--- src/rtl/shadow_pkg.sv ---
// Shared types, widths and helpers for the shadow key scheduler.
// Round keys are bytes taken from a 32-bit sliding key register.
package shadow_pkg;

  localparam int ROUNDS_DEFAULT = 32;
  localparam int KEY_W          = 32;
  localparam int RK_W           = 8;
  localparam int IDX_W          = 6;

  typedef enum logic [1:0] {
    ST_IDLE = 2'd0,
    ST_RUN  = 2'd1,
    ST_DONE = 2'd2
  } state_e;

  // Rotate a round-key byte left by one bit position.
  function automatic logic [RK_W-1:0] rotl1(input logic [RK_W-1:0] x);
    return {x[RK_W-2:0], x[RK_W-1]};
  endfunction

endpackage

--- src/rtl/shadow_ks_update.sv ---
// Next-state function of the key register: one new byte enters at the top
// while the consumed byte drops off the bottom.
module shadow_ks_update
  import shadow_pkg::*;
(
  input  logic [KEY_W-1:0] key,
  input  logic [IDX_W-1:0] cnt,
  output logic [KEY_W-1:0] key_next
);

  logic [RK_W-1:0] new_byte;

  // The round index is mixed in so that an all-zero key still diverges.
  assign new_byte = rotl1(key[KEY_W-1 -: RK_W])
                  ^ key[RK_W-1:0]
                  ^ {{(RK_W-IDX_W){1'b0}}, cnt};

  assign key_next = {new_byte, key[KEY_W-1:RK_W]};

endmodule

--- src/rtl/shadow_key_sched.sv ---
// Round-key scheduler: loads a 32-bit master key on start and streams
// ROUNDS byte-wide round keys over a valid/ready handshake.
module shadow_key_sched
  import shadow_pkg::*;
#(
  parameter int ROUNDS = ROUNDS_DEFAULT
) (
  input  logic             clk,
  input  logic             rst_n,
  input  logic             start,
  input  logic [KEY_W-1:0] key_in,
  output logic [RK_W-1:0]  rk,
  output logic [IDX_W-1:0] rk_idx,
  output logic             rk_valid,
  input  logic             rk_ready,
  output logic             rk_last,
  output logic             busy,
  output logic             done
);

  if (ROUNDS < 1 || ROUNDS > 63) begin : g_bad_rounds
    $error("shadow_key_sched: ROUNDS must be in 1..63");
  end

  localparam logic [IDX_W-1:0] LAST_IDX = IDX_W'(ROUNDS - 1);

  state_e           state;
  state_e           state_next;
  logic [KEY_W-1:0] key_q;
  logic [KEY_W-1:0] key_next;
  logic [IDX_W-1:0] cnt_q;
  logic             load;
  logic             xfer;
  logic             at_last;

  shadow_ks_update u_update (
    .key      (key_q),
    .cnt      (cnt_q),
    .key_next (key_next)
  );

  assign xfer    = (state == ST_RUN) && rk_ready;
  assign at_last = (cnt_q == LAST_IDX);

  // NOTE: sequential state uses non-blocking assignments so every register
  // samples pre-edge values regardless of block ordering.
  always_ff @(posedge clk or negedge rst_n) begin
    if (!rst_n) begin
      state <= ST_IDLE;
    end else begin
      state <= state_next;
    end
  end

  // NOTE: every signal driven here gets a default first, so no path through
  // the case can leave one unassigned and infer a latch.
  always_comb begin
    state_next = state;
    load       = 1'b0;
    rk_valid   = 1'b0;
    rk_last    = 1'b0;
    busy       = 1'b0;
    done       = 1'b0;
    case (state)
      ST_IDLE: begin
        if (start) begin
          load       = 1'b1;
          state_next = ST_RUN;
        end
      end
      ST_RUN: begin
        rk_valid = 1'b1;
        rk_last  = at_last;
        busy     = 1'b1;
        if (rk_ready && at_last) begin
          state_next = ST_DONE;
        end
      end
      ST_DONE: begin
        busy       = 1'b1;
        done       = 1'b1;
        state_next = ST_IDLE;
      end
      default: begin
        state_next = ST_IDLE;
      end
    endcase
  end

  // Key and index move only on load or on an accepted transfer; a stalled
  // consumer leaves both untouched for as long as it likes.
  always_ff @(posedge clk or negedge rst_n) begin
    if (!rst_n) begin
      key_q <= '0;
      cnt_q <= '0;
    end else if (load) begin
      key_q <= key_in;
      cnt_q <= '0;
    end else if (xfer) begin
      key_q <= key_next;
      cnt_q <= cnt_q + 1'b1;
    end
  end

  // Key outputs are straight register taps, independent of rk_ready.
  assign rk     = key_q[RK_W-1:0];
  assign rk_idx = cnt_q;

endmodule

--- config.mk ---
export PLATFORM = ihp-sg13g2
export DESIGN_NAME = shadow_key_sched
export DESIGN_NICKNAME = d
export VERILOG_FILES = /design/src/rtl/shadow_pkg.sv /design/src/rtl/shadow_ks_update.sv /design/src/rtl/shadow_key_sched.sv
export SDC_FILE = /design/constraint.sdc
export NUM_CORES = 1
export LEC_CHECK = 0
export BUFFER_PORTS_ARGS = -buffer_cell sg13g2_buf_2
export CAP_MARGIN = 30
export CORE_AREA = 22 22 102 105
export CTS_CLUSTER_DIAMETER = 150
export DETAILED_ROUTE_END_ITERATION = 6
export DIE_AREA = 0 0 124 127
export PLACE_DENSITY = 0.85
export RECOVER_POWER = 100
export SYNTH_ARGS = -nofsm -noshare
export SYNTH_HDL_FRONTEND = slang
export SYNTH_SLANG_ARGS = --single-unit
--- constraint.sdc ---
create_clock -name clk -period 1.55 [get_ports clk]
set_input_delay 0.0775 -clock clk [delete_from_list [all_inputs] [get_ports clk]]
set_output_delay 0.0775 -clock clk [all_outputs]
set_load 0.05 [all_outputs]
# Yosys cells after proc, flatten, opt, wreduce, memory -nomap -nowiden
# Index checks and enable logic that the tools add are counted.
# op_classes
n_addsub	1
order_cmp	0
n_reduce_logical	6
n_mul	0
div_mod_pow	0
bitwise	2
n_shift	0
eq_ne	5
muxes	13
# op_table
cell	count
32-bit 2-to-1 mux	2
6-bit 2-to-1 mux	2
8-bit by 6-bit XOR with 8-bit output	1
8-bit XOR	1
6-bit by 1-bit adder with 6-bit output (second input constant)	1
6-bit by 5-bit == test with 1-bit output (second input constant)	1
1-bit 2-to-1 mux	6
2-bit 2-to-1 mux	2
2-bit one-hot mux with 2 select lines	1
2-bit by 1-bit == test with 1-bit output (second input constant)	1
2-bit == test (second input constant)	1
1-bit logical AND	2
2-bit logical NOT	1
2-bit by 1-bit inequality test with 1-bit output (second input constant)	1
2-bit inequality test (second input constant)	1
2-bit AND reduction	1
2-bit nonzero test	1
2-bit OR reduction	1
# word_totals
ff_bits	40
romBits	0
mem_count	0
ramBits	0
latch_bits	0

# Longest topological paths before layout
# Gate-level depths: netlist of the first run.
# depth
depth_word	4
mapped_depth	7
ltp_nobuf	5

# Modules after synthesis
# From an unflattened synthesis of the first run, not the netlist that was laid out.
# unflattened
cells_unflattened	199
area_unflattened_um2	4064.3
# modules_own_cells
mod	area_per_inst_um2	n_inst	cells_per_inst
shadow_key_sched	3686.9	1	161
shadow_ks_update	377.4	1	38

# Least setup slack after synthesis of the first run
# Ideal clock, no wire load.
# synth_path
path_kind	reg2out
startpoint	reg cnt_q[1] (netlist: rk_idx[1])
endpoint	out rk_last
n_path_buf	0
path_slack_ps	391
arrival_ps	1081
path_stages_with_launch	4
t_required_ps	1472
path_cell_list	dfrbpq_1 -> nand4_1 -> or3_1 -> nor2_1
# synth_via
elab_chain_cells	2
# synth_rtl
element	line	source
start: declaration	shadow_key_sched.sv:31	logic [IDX_W-1:0] cnt_q;
start signal: assignment	shadow_key_sched.sv:101	cnt_q <= cnt_q + 1'b1;
6-bit by 5-bit == test with 1-bit output	shadow_key_sched.sv:43	assign at_last = (cnt_q == LAST_IDX);
1-bit 2-to-1 mux	shadow_key_sched.sv:64	case (state)
end: declaration	shadow_key_sched.sv:16	output logic rk_last,
# No other way between the ends.

# Worst setup path in the final report of the first run
# Ends and elaborated chain as after synthesis.

==> metrics.yaml, run 1 <==
synth:
  yosysUniqueCellTypes: 25
  syn_inst: 193
  yosysSeqAreaShare: 0.557
  synth-seq-cells: 40
  ys_warn_count: 1
  synth_fp_nets: 229
  avgSynthCellArea_um2: 18.2
  yosys.area.top_type_share: 0.557
  synthesis.area_um2: 3520
  synth_largest_area_cell: "dfrbpq_1"
  ys_top_cells_by_area: "dfrbpq_1 (56%), a22oi_1 (9.6%), o21ai_1 (8.5%)"
cts:
  cts_buffer_depth: 2
  cts_tree: "built"
  clk_latency_ns: 0.22
  cts_setup_buffers: 0
  cts_hold_buf: 0
  root_buffer: "buf_4"
  cts_made_buffers: 9
  cts_resized: 0
  cts.sink_count: 40
  path_clk_slew_ns: 0.04
  cts-htree-levels: 3
setup_path:
  critPathMaxFanout: 6
  cp-end-kind: "primary output"
  critical_path_required_ns: 1.47
  critPathArrivalTime_ns: 1.19
  crit_type: "flop to primary output"
  critPathLaunchType: "flop"
layout:
  syn2layout_area_growth_pct: 14.9
  multi_input_area_um2: 1200
  fillers: 340
  drive_gt1_frac: 0.170
  final_area_um2: 4040
  n_antenna_cell: 0
  final_nets: 302
  seqCellArea_um2: 1960
power_and_ir_drop:
  vdd_drop_max_mv: 7.45
  switchingPower_mw: 1.24
  cellInternalPower_mw: 2.69
  power.leakage_nw: 162
  p_seq_frac: 0.577
  power.total_mw: 3.94
  power_density_nw_per_um2: 975
  power_frac_clock: 0.108
  combPwrFrac: 0.315
  p_sw_frac: 0.316
grt:
  grt_pass1_vias: 1711
  grt_first_pass_wirelength_um: 11300
  grt_max_degree: 9
  busiest_layer: "Metal2"
  use_metal4: 0
  grt_usage: 0.0663
  grt_use_metal3: 0.0951
  antenna_found_initial: 0
  use_metal2: 0.182
  overflow: 0
sta:
  fin_crit_ns: 1.27
  drv_fanout: 0
  post-route-period-util: 0.819
  timing.final.ws_setup_ns: 0.281
  slew_headroom: 0.841
  fmax_mhz: 788
  setup_tns_ns: 0
  slew_violations: 0
  rsz0062_at_grt: "no"
  tightest_slew_ns: 0.400
  finalHoldViolCount: 0
  setup_viol: 0
  hold_ws_ns: 0.0401
  skew_ns: 0.00580
routing:
  drt_iter0_markers: 90
  ant_nets: 0
  metal4_length_um: 127
  wirelength_um: 7290
  metal2_length_um: 4000
  avgViaCountPerCell: 6.00
  routedWlPerCell_um: 27.6
  routed-wl-metal3_um: 3160
  drc: 0
  firstDrtPassIters: 4
  vias: 1585
floorplan:
  die_x_um: 124
  die_area_um2: 15700
  nWellTaps: 0
  core-area_um2: 6330
  ios: 54
  row_count: 21
  start_util: 0.556
  die_h_um: 127
hold_path:
  hold_path_class: "primary input to async pin"
placement:
  dp_hpwl_um: 5870
  portBuffers: 53
  placed_cell_area_um2: 3960
  dp_slack_ns: 0.399
  gp_congestion: 0.561
status:
  status: "complete, no violations"
run:
  cap_violations: 0
==> critical path: stages, from the launching register on <==
cell and delay [ns]:
dfrbpq_1 0.26, nand4_1 0.22, or3_1 0.21, nor2_1 0.06
buf_1 0.21
==> placed cells by master (no fill, tap or decap), types with 2 or more instances in the layout <==
master,instances
xor2_1,5
mux2_1,2
buf_2,34
xnor2_1,14
buf_1,40
nor3_1,2
nand2_1,2
inv_1,27
a22oi_1,31
nor2_1,12
o21ai_1,33
nand2b_1,2
dfrbpq_1,40
nand4_1,2
buf_4,9
==> area by class of cell <==
class,instances,area share
Clock buffer,9,0.0323
Inverter,28,0.0382
Multi-Input combinational cell,113,0.296
Sequential cell,40,0.485
Timing Repair Buffer,74,0.148
==> kinds of logic (layout without fill, tap and decap cells) <==
group | count (synthesis) | in the layout | synth area share
DFF | 40 | 40 | 0.557
buffers and inverters | 40 | 111 | 0.0986
xor gates and xnor gates | 19 | 19 | 0.0785
muxes | 2 | 2 | 0.0103
AOI/OAI and AO/OA | 65 | 65 | 0.184
and+or+nand+nor | 27 | 27 | 0.0707
==> flip-flops by register name, indices dropped and copies added, names as in the netlist <==
name,flops
state,2
key_q,32
rk_idx,6
==> routing by layer <==
| layer | vias up | share of wire |
|---|---|---|
| Metal1 | 837 | - |
| Metal2 | 715 | 0.55 |
| Metal3 | 33 | 0.43 |
| Metal4 | 0 | 0.017 |
| Metal5 | - | 0 |
==> worst paths after layout <==
| path | start | end | slack (ns) | cells after the start |
|---|---|---|---|---|
| setup / recovery | rk_idx[1]$_DFFE_PN0P_ | rk_last | 0.28 | 4 |
| setup reg to reg | state[1]$_DFFE_PN0P_ | key_q[5]$_DFFE_PN0P_ | 0.33 | 5 |
| hold reg to reg | key_q[19]$_DFFE_PN0P_ | key_q[19]$_DFFE_PN0P_ | 0.31 | 2 |
| hold / removal | rst_n | key_q[7]$_DFFE_PN0P_ | 0.04 | 1 |
| min in group clk | key_in[30] | key_q[30]$_DFFE_PN0P_ | 0.05 | 2 |
| max in group asynchronous | rst_n | key_q[20]$_DFFE_PN0P_ | 0.97 | 3 |
==> power by group through the flow <==
stage                     Clock, mW  Sequential, mW  Combinational, mW
after floorplan                   0            2.47              0.759
after global placement            0            2.28               1.24
after CTS                     0.440            2.27               1.29
after global routing          0.478            2.31               1.35
final                         0.427            2.27               1.24
after detailed placement          0            2.29               1.28
==> synth_stat cells <==
library cell	instances
nand3_1	1
a21o_1	1
inv_2	1
and2_1	1
nand2b_1	1
nor2_1	10
mux2_1	2
inv_1	27
or2_1	1
o21ai_1	33
or3_1	1
nand4_1	2
buf_2	5
buf_8	5
xnor2_1	14
a22oi_1	31
nor3_1	2
xor2_1	5
nand3b_1	1
dfrbpq_1	40
buf_4	2
nor2_2	2
nor2b_1	1
nand2_1	2
nand2b_2	2
==> metrics by stage <==
| step | util | instances |
|---|---|---|
| after floorplan | - | 193 |
| after global placement | 0.626 | 255 |
| after detailed placement | 0.626 | 255 |
| after CTS | 0.647 | 264 |
| after global routing | 0.639 | 264 |
| final | 0.639 | 264 |
No activity file was read; power rests on OpenSTA's default activity.
==> run 2, diff against run 1 <==
--- a/config.mk
+++ b/config.mk
@@ -5,13 +5,14 @@
 export SDC_FILE = /design/constraint.sdc
 export NUM_CORES = 1
 export LEC_CHECK = 0
+export ABC_AREA = 1
 export BUFFER_PORTS_ARGS = -buffer_cell sg13g2_buf_2
 export CAP_MARGIN = 30
-export CORE_AREA = 22 22 102 105
+export CORE_AREA = 22 22 105 108
 export CTS_CLUSTER_DIAMETER = 150
 export DETAILED_ROUTE_END_ITERATION = 6
-export DIE_AREA = 0 0 124 127
-export PLACE_DENSITY = 0.85
+export DIE_AREA = 0 0 127 130
+export PLACE_DENSITY = 0.8
 export RECOVER_POWER = 100
 export SYNTH_ARGS = -nofsm -noshare
 export SYNTH_HDL_FRONTEND = slang
==> constraint.sdc (replaced) <==
create_clock -name clk -period 1.3 [get_ports clk]
set_input_delay 0.065 -clock clk [delete_from_list [all_inputs] [get_ports clk]]
set_output_delay 0.065 -clock clk [all_outputs]
set_load 0.05 [all_outputs]
==> run 2 against run 1 <==
Effect of this change:
- wire length rose by 0.96%
- global-route usage fell by 0.24 points
- critical path depth rose by 4
- power rose by 23%
- sequential share of layout area fell by 1.2 points
==> metrics.yaml, run 2 <==
status:
  status: "complete, no violations"
routing:
  metal4_length_um: 277
  vias: 1741
  avgViaCountPerCell: 5.98
  metal2_length_um: 3840
  wirelength_um: 7360
  ant_nets: 0
  top_layer_used: "Metal4"
  routedWlPerCell_um: 25.3
  routed-wl-metal3_um: 3240
  drc: 0
  firstDrtPassIters: 4
  drt_iter0_markers: 74
grt:
  grt_max_degree: 9
  antenna_found_initial: 0
  overflow: 0
  grt_usage: 0.0639
  grt_first_pass_wirelength_um: 11600
  grt_pass1_vias: 1796
cts:
  root_buffer: "buf_4"
  cts-htree-levels: 3
  cts_tree: "built"
  cts_buffer_depth: 2
  cts_setup_buffers: 0
  path_clk_slew_ns: 0.04
  cts_made_buffers: 9
  cts_resized: 0
  cts_hold_buf: 0
  cts.sink_count: 40
  clk_latency_ns: 0.22
synth:
  avgSynthCellArea_um2: 16.5
  synthesis.area_um2: 3550
  synth_largest_area_cell: "dfrbpq_1"
  ys_warn_count: 1
  ys_top_cells_by_area: "dfrbpq_1 (55%), o21ai_1 (7.9%), a22oi_1 (7.3%)"
  yosysSeqAreaShare: 0.551
  synth-seq-cells: 40
  synth_ff_type: "dfrbpq_1"
  syn_inst: 216
  yosysUniqueCellTypes: 20
  yosys.area.top_type_share: 0.551
  synth.most_common_cell: "dfrbpq_1"
  synthTopCellsByCount: "dfrbpq_1 (40), inv_1 (31), o21ai_1 (31)"
  synth_fp_nets: 252
setup_path:
  cp-end-kind: "flop"
  critPathArrivalTime_ns: 1.25
  critPathMaxFanout: 7
  crit_start: "state[0]$_DFFE_PN0P_"
  critical_path_required_ns: 1.40
  crit_type: "flop to flop"
  critPathLaunchType: "flop"
  timing.rr.start: "state[0]$_DFFE_PN0P_"
floorplan:
  nWellTaps: 0
  die_area_um2: 16500
  die_x_um: 127
  core-area_um2: 6870
  start_util: 0.518
  die_h_um: 130
  row_count: 22
  ios: 54
layout:
  n_antenna_cell: 0
  fillers: 398
  mostFrequentLayoutCells: "buf_1 (40), dfrbpq_1 (40), buf_2 (36)"
  largest-register: "key_q"
  final_nets: 329
  layout.cells.non_filler: 291
  drive_gt1_frac: 0.179
  syn2layout_area_growth_pct: 16.6
  largest_reg_flops: 32
power_and_ir_drop:
  power_frac_clock: 0.106
  power.total_mw: 4.85
  combPwrFrac: 0.330
  power_density_nw_per_um2: 1170
  power.leakage_nw: 186
  cellInternalPower_mw: 3.25
  p_sw_frac: 0.330
  vdd_drop_max_mv: 12.1
  p_seq_frac: 0.565
  switchingPower_mw: 1.60
hold_path:
  hold_path_class: "primary input to flop"
  hold_start: "key_in[30]"
sta:
  fmax_mhz: 867
  setup_viol: 0
  drv_fanout: 0
  setup_tns_ns: 0
  slew_headroom: 0.887
  rsz0062_at_grt: "no"
  fin_crit_ns: 1.15
  tightest_slew_ns: 0.282
  slew_violations: 0
  finalHoldViolCount: 0
  post-route-period-util: 0.887
  skew_ns: 0.00401
run:
  cap_violations: 0
placement:
  portBuffers: 53
  dp_hpwl_um: 5890
  post-place-cells: 282
  gp_congestion: 0.507
[run 2: changes by cell type after synthesis, sizes merged, moves of 3 or more]
cell	change
nand2	+19
xor2	-5
inv	+4
nand2b	-3
xnor2	-6
a22oi	-7
nor2b	+9
nor2	+5
a21oi	+16
[run 2: kinds of logic (layout without fill, tap and decap cells)]
kind of cell    Yosys count  count (layout)  synth area share
buf+inv                  42             117            0.0934
flops                    40              40             0.551
compound gates           71              71             0.193
simple gates             55              55             0.129
xor+xnor                  8               8            0.0327
[run 2: stage by stage]
step                utilization  hold WS [ns]  setup WS (ns)  cell area, µm²
finish                    0.604        0.0314          0.146            4150
global route              0.604        0.0118        0.00760            4150
CTS                       0.609        0.0158         0.0925            4180
detailed placement        0.590         0.267          0.143            4050
global placement          0.590         0.246          0.213            4050
floorplan                     -         0.162          0.165            3550
[run 2: path summary, 6_finish.rpt]
check | to | slack, ns | depth (start not counted)
worst max-delay path | key_q[30]$_DFFE_PN0P_ | 0.15 | 8
worst min-delay path | key_q[30]$_DFFE_PN0P_ | 0.03 | 3
worst max register to register | key_q[30]$_DFFE_PN0P_ | 0.15 | 8
worst min register to register | key_q[20]$_DFFE_PN0P_ | 0.30 | 2
max in group asynchronous | key_q[28]$_DFFE_PN0P_ | 0.59 | 3
min in group asynchronous | key_q[8]$_DFFE_PN0P_ | 0.17 | 1
[run 2: final cells by class]
cell class / count / area (µm²) / share of cell area
inverters: 32 / 176 / 0.0425
flip-flops and latches: 40 / 1960 / 0.473
clock buffers: 9 / 131 / 0.0315
repair buffers: 76 / 617 / 0.149
multi-input cells: 134 / 1260 / 0.305
[run 2: layer usage]
layer	vias to the layer above	track usage
Metal2	786	0.164
Metal4	0	0.00111
Metal5	-	0
Metal3	53	0.0974
Metal1	902	-
[run 2: worst max-delay path: stages, from the launching register on]
cell	delay [ns]
dfrbpq_1	0.21
inv_1	0.05
nor2_2	0.10
nand2_2	0.12
buf_1	0.16
nand2_2	0.09
buf_1	0.17
nor2_1	0.06
a21oi_1	0.07
[run 2: power groups by stage]
| stage | Combinational (mW) | Clock, mW | Sequential [mW] |
|---|---|---|---|
| final | 1.60 | 0.513 | 2.74 |
| after global routing | 1.77 | 0.576 | 2.79 |
| after floorplan | 0.969 | 0 | 2.98 |
| after CTS | 1.65 | 0.530 | 2.74 |
| after detailed placement | 1.65 | 0 | 2.76 |
| after global placement | 1.60 | 0 | 2.74 |
==> run 3, diff against run 2 <==
--- a/config.mk
+++ b/config.mk
@@ -14,6 +14,7 @@
 export DIE_AREA = 0 0 127 130
 export PLACE_DENSITY = 0.8
 export RECOVER_POWER = 100
+export REMOVE_ABC_BUFFERS = 1
 export SYNTH_ARGS = -nofsm -noshare
 export SYNTH_HDL_FRONTEND = slang
 export SYNTH_SLANG_ARGS = --single-unit
==> run 3 against run 2 <==
Effect of this change:
- sequential power is essentially flat
- hold slack lost 0.013 ns
- non-clock buffer count is the same
- sequential share of layout area grew 0.17 points
- maximum frequency shrank 3.2%
- clock-buffer cell count is the same
- combinational power is essentially flat
- power shrank 0.15%
- core utilization shrank 0.21 points
- global-route usage shrank 0.23 points
- critical path type is now flop to primary output
- largest power group unchanged
- first-iteration DRC count shrank 18%
- register-to-register slack lost 0.02 ns
==> metrics.yaml, run 3 (synthesis gave the netlist of run 2 again) <==
floorplan:
  die_x_um: 127
  die_h_um: 130
  core-area_um2: 6870
  nWellTaps: 0
  row_count: 22
  ios: 54
  start_util: 0.518
  die_area_um2: 16500
setup_path:
  crit_type: "flop to primary output"
  critPathLaunchType: "flop"
  cp-end-kind: "primary output"
  critPathArrivalTime_ns: 1.13
  crit_chain: "nand3_1 > nor2_1 > nand2_1 > nor2b_1 > buf_2"
  slowest_delay_ns: 0.26
  critPathMaxFanout: 6
  crit_slowest_cell: "dfrbpq_1"
  critical_path_required_ns: 1.24
routing:
  routedWlPerCell_um: 24.9
  drc: 0
  vias: 1704
  avgViaCountPerCell: 5.86
  drt_iter0_markers: 61
  ant_nets: 0
  firstDrtPassIters: 4
  wirelength_um: 7240
layout:
  final_nets: 329
  n_antenna_cell: 0
  drive_gt1_frac: 0.165
  largest_reg_flops: 32
  syn2layout_area_growth_pct: 16.2
  fillers: 387
  largest-register: "key_q"
  final_common_cell: "buf_1"
  mostFrequentLayoutCells: "buf_1 (41), dfrbpq_1 (40), buf_2 (35)"
  final_area_um2: 4130
sta:
  drv_fanout: 0
  fmax_mhz: 839
  finalHoldViolCount: 0
  slew_headroom: 0.906
  post-route-period-util: 0.917
  skew_ns: 0.00410
  setup_viol: 0
  tightest_slew_ns: 0.236
  fin_crit_ns: 1.19
  setup_tns_ns: 0
  rsz0062_at_grt: "no"
  slew_violations: 0
cts:
  cts_tree: "built"
  cts_setup_buffers: 0
  cts_made_buffers: 9
  cts_buffer_depth: 2
  cts-htree-levels: 3
  cts_resized: 0
  clk_latency_ns: 0.22
  path_clk_slew_ns: 0.04
  cts.sink_count: 40
  cts_hold_buf: 0
  root_buffer: "buf_4"
hold_path:
  hold_path_class: "primary input to flop"
power_and_ir_drop:
  power.leakage_nw: 190
  power_density_nw_per_um2: 1170
  vdd_drop_max_mv: 6.51
placement:
  gp_congestion: 0.512
  dp_hpwl_um: 5710
  portBuffers: 53
  placed_cell_area_um2: 4050
grt:
  grt_first_pass_wirelength_um: 11200
  grt_max_degree: 9
  antenna_found_initial: 0
  grt_usage: 0.0616
  overflow: 0
  grt_pass1_vias: 1786
status:
  status: "complete, no violations"
run:
  cap_violations: 0
-- run 3: final timing paths --
| check | from | to | slack (ns) | cells past startpoint |
|---|---|---|---|---|
| setup / recovery | rk_idx[0]$_DFFE_PN0P_ | rk_last | 0.11 | 5 |
| hold / removal | key_in[31] | key_q[31]$_DFFE_PN0P_ | 0.02 | 3 |
| min in group asynchronous | rst_n | key_q[17]$_DFFE_PN0P_ | 0.15 | 1 |
| max in group asynchronous | rst_n | key_q[22]$_DFFE_PN0P_ | 0.84 | 2 |
| hold reg to reg | key_q[12]$_DFFE_PN0P_ | key_q[12]$_DFFE_PN0P_ | 0.30 | 2 |
| setup reg to reg | state[0]$_DFFE_PN0P_ | key_q[28]$_DFFE_PN0P_ | 0.13 | 8 |
-- run 3: routing by layer --
metal,wire length [µm],global-route usage
Metal5,0,0
Metal4,105,0
Metal3,3310,0.0961
Metal2,3820,0.157
-- run 3: per-stage QoR --
step / hold slack (ns) / util / total power, mW / std cells / worst slack [ns]
after global placement: 0.251 / 0.589 / 4.34 / 282 / 0.236
after floorplan: 0.162 / - / 3.84 / 206 / -0.351
after global routing: 0.00868 / 0.602 / 5.13 / 291 / 0.00170
after CTS: 0.0102 / 0.608 / 4.92 / 291 / 0.0891
final: 0.0179 / 0.602 / 4.84 / 291 / 0.108
after detailed placement: 0.254 / 0.589 / 4.41 / 282 / 0.208
-- run 3: worst max-delay path: cells and delay by family, from the launching register on --
family / cells / cell delay, ns
buf+inv: 1 / 0.15
flops: 1 / 0.26
simple gates: 4 / 0.50
-- run 3: final cells by class --
type,instances,area [µm²],share of cell area
clock buffers,9,131,0.0316
inverters,32,174,0.0422
multi-input cells,134,1250,0.303
flip-flops and latches,40,1960,0.474
repair buffers,76,615,0.149
-- run 3: power by group --
group,total (mW),switching (mW),internal (mW)
logic,1.59,1.07,0.524
clock network,0.515,0.261,0.253
registers,2.74,0.272,2.46
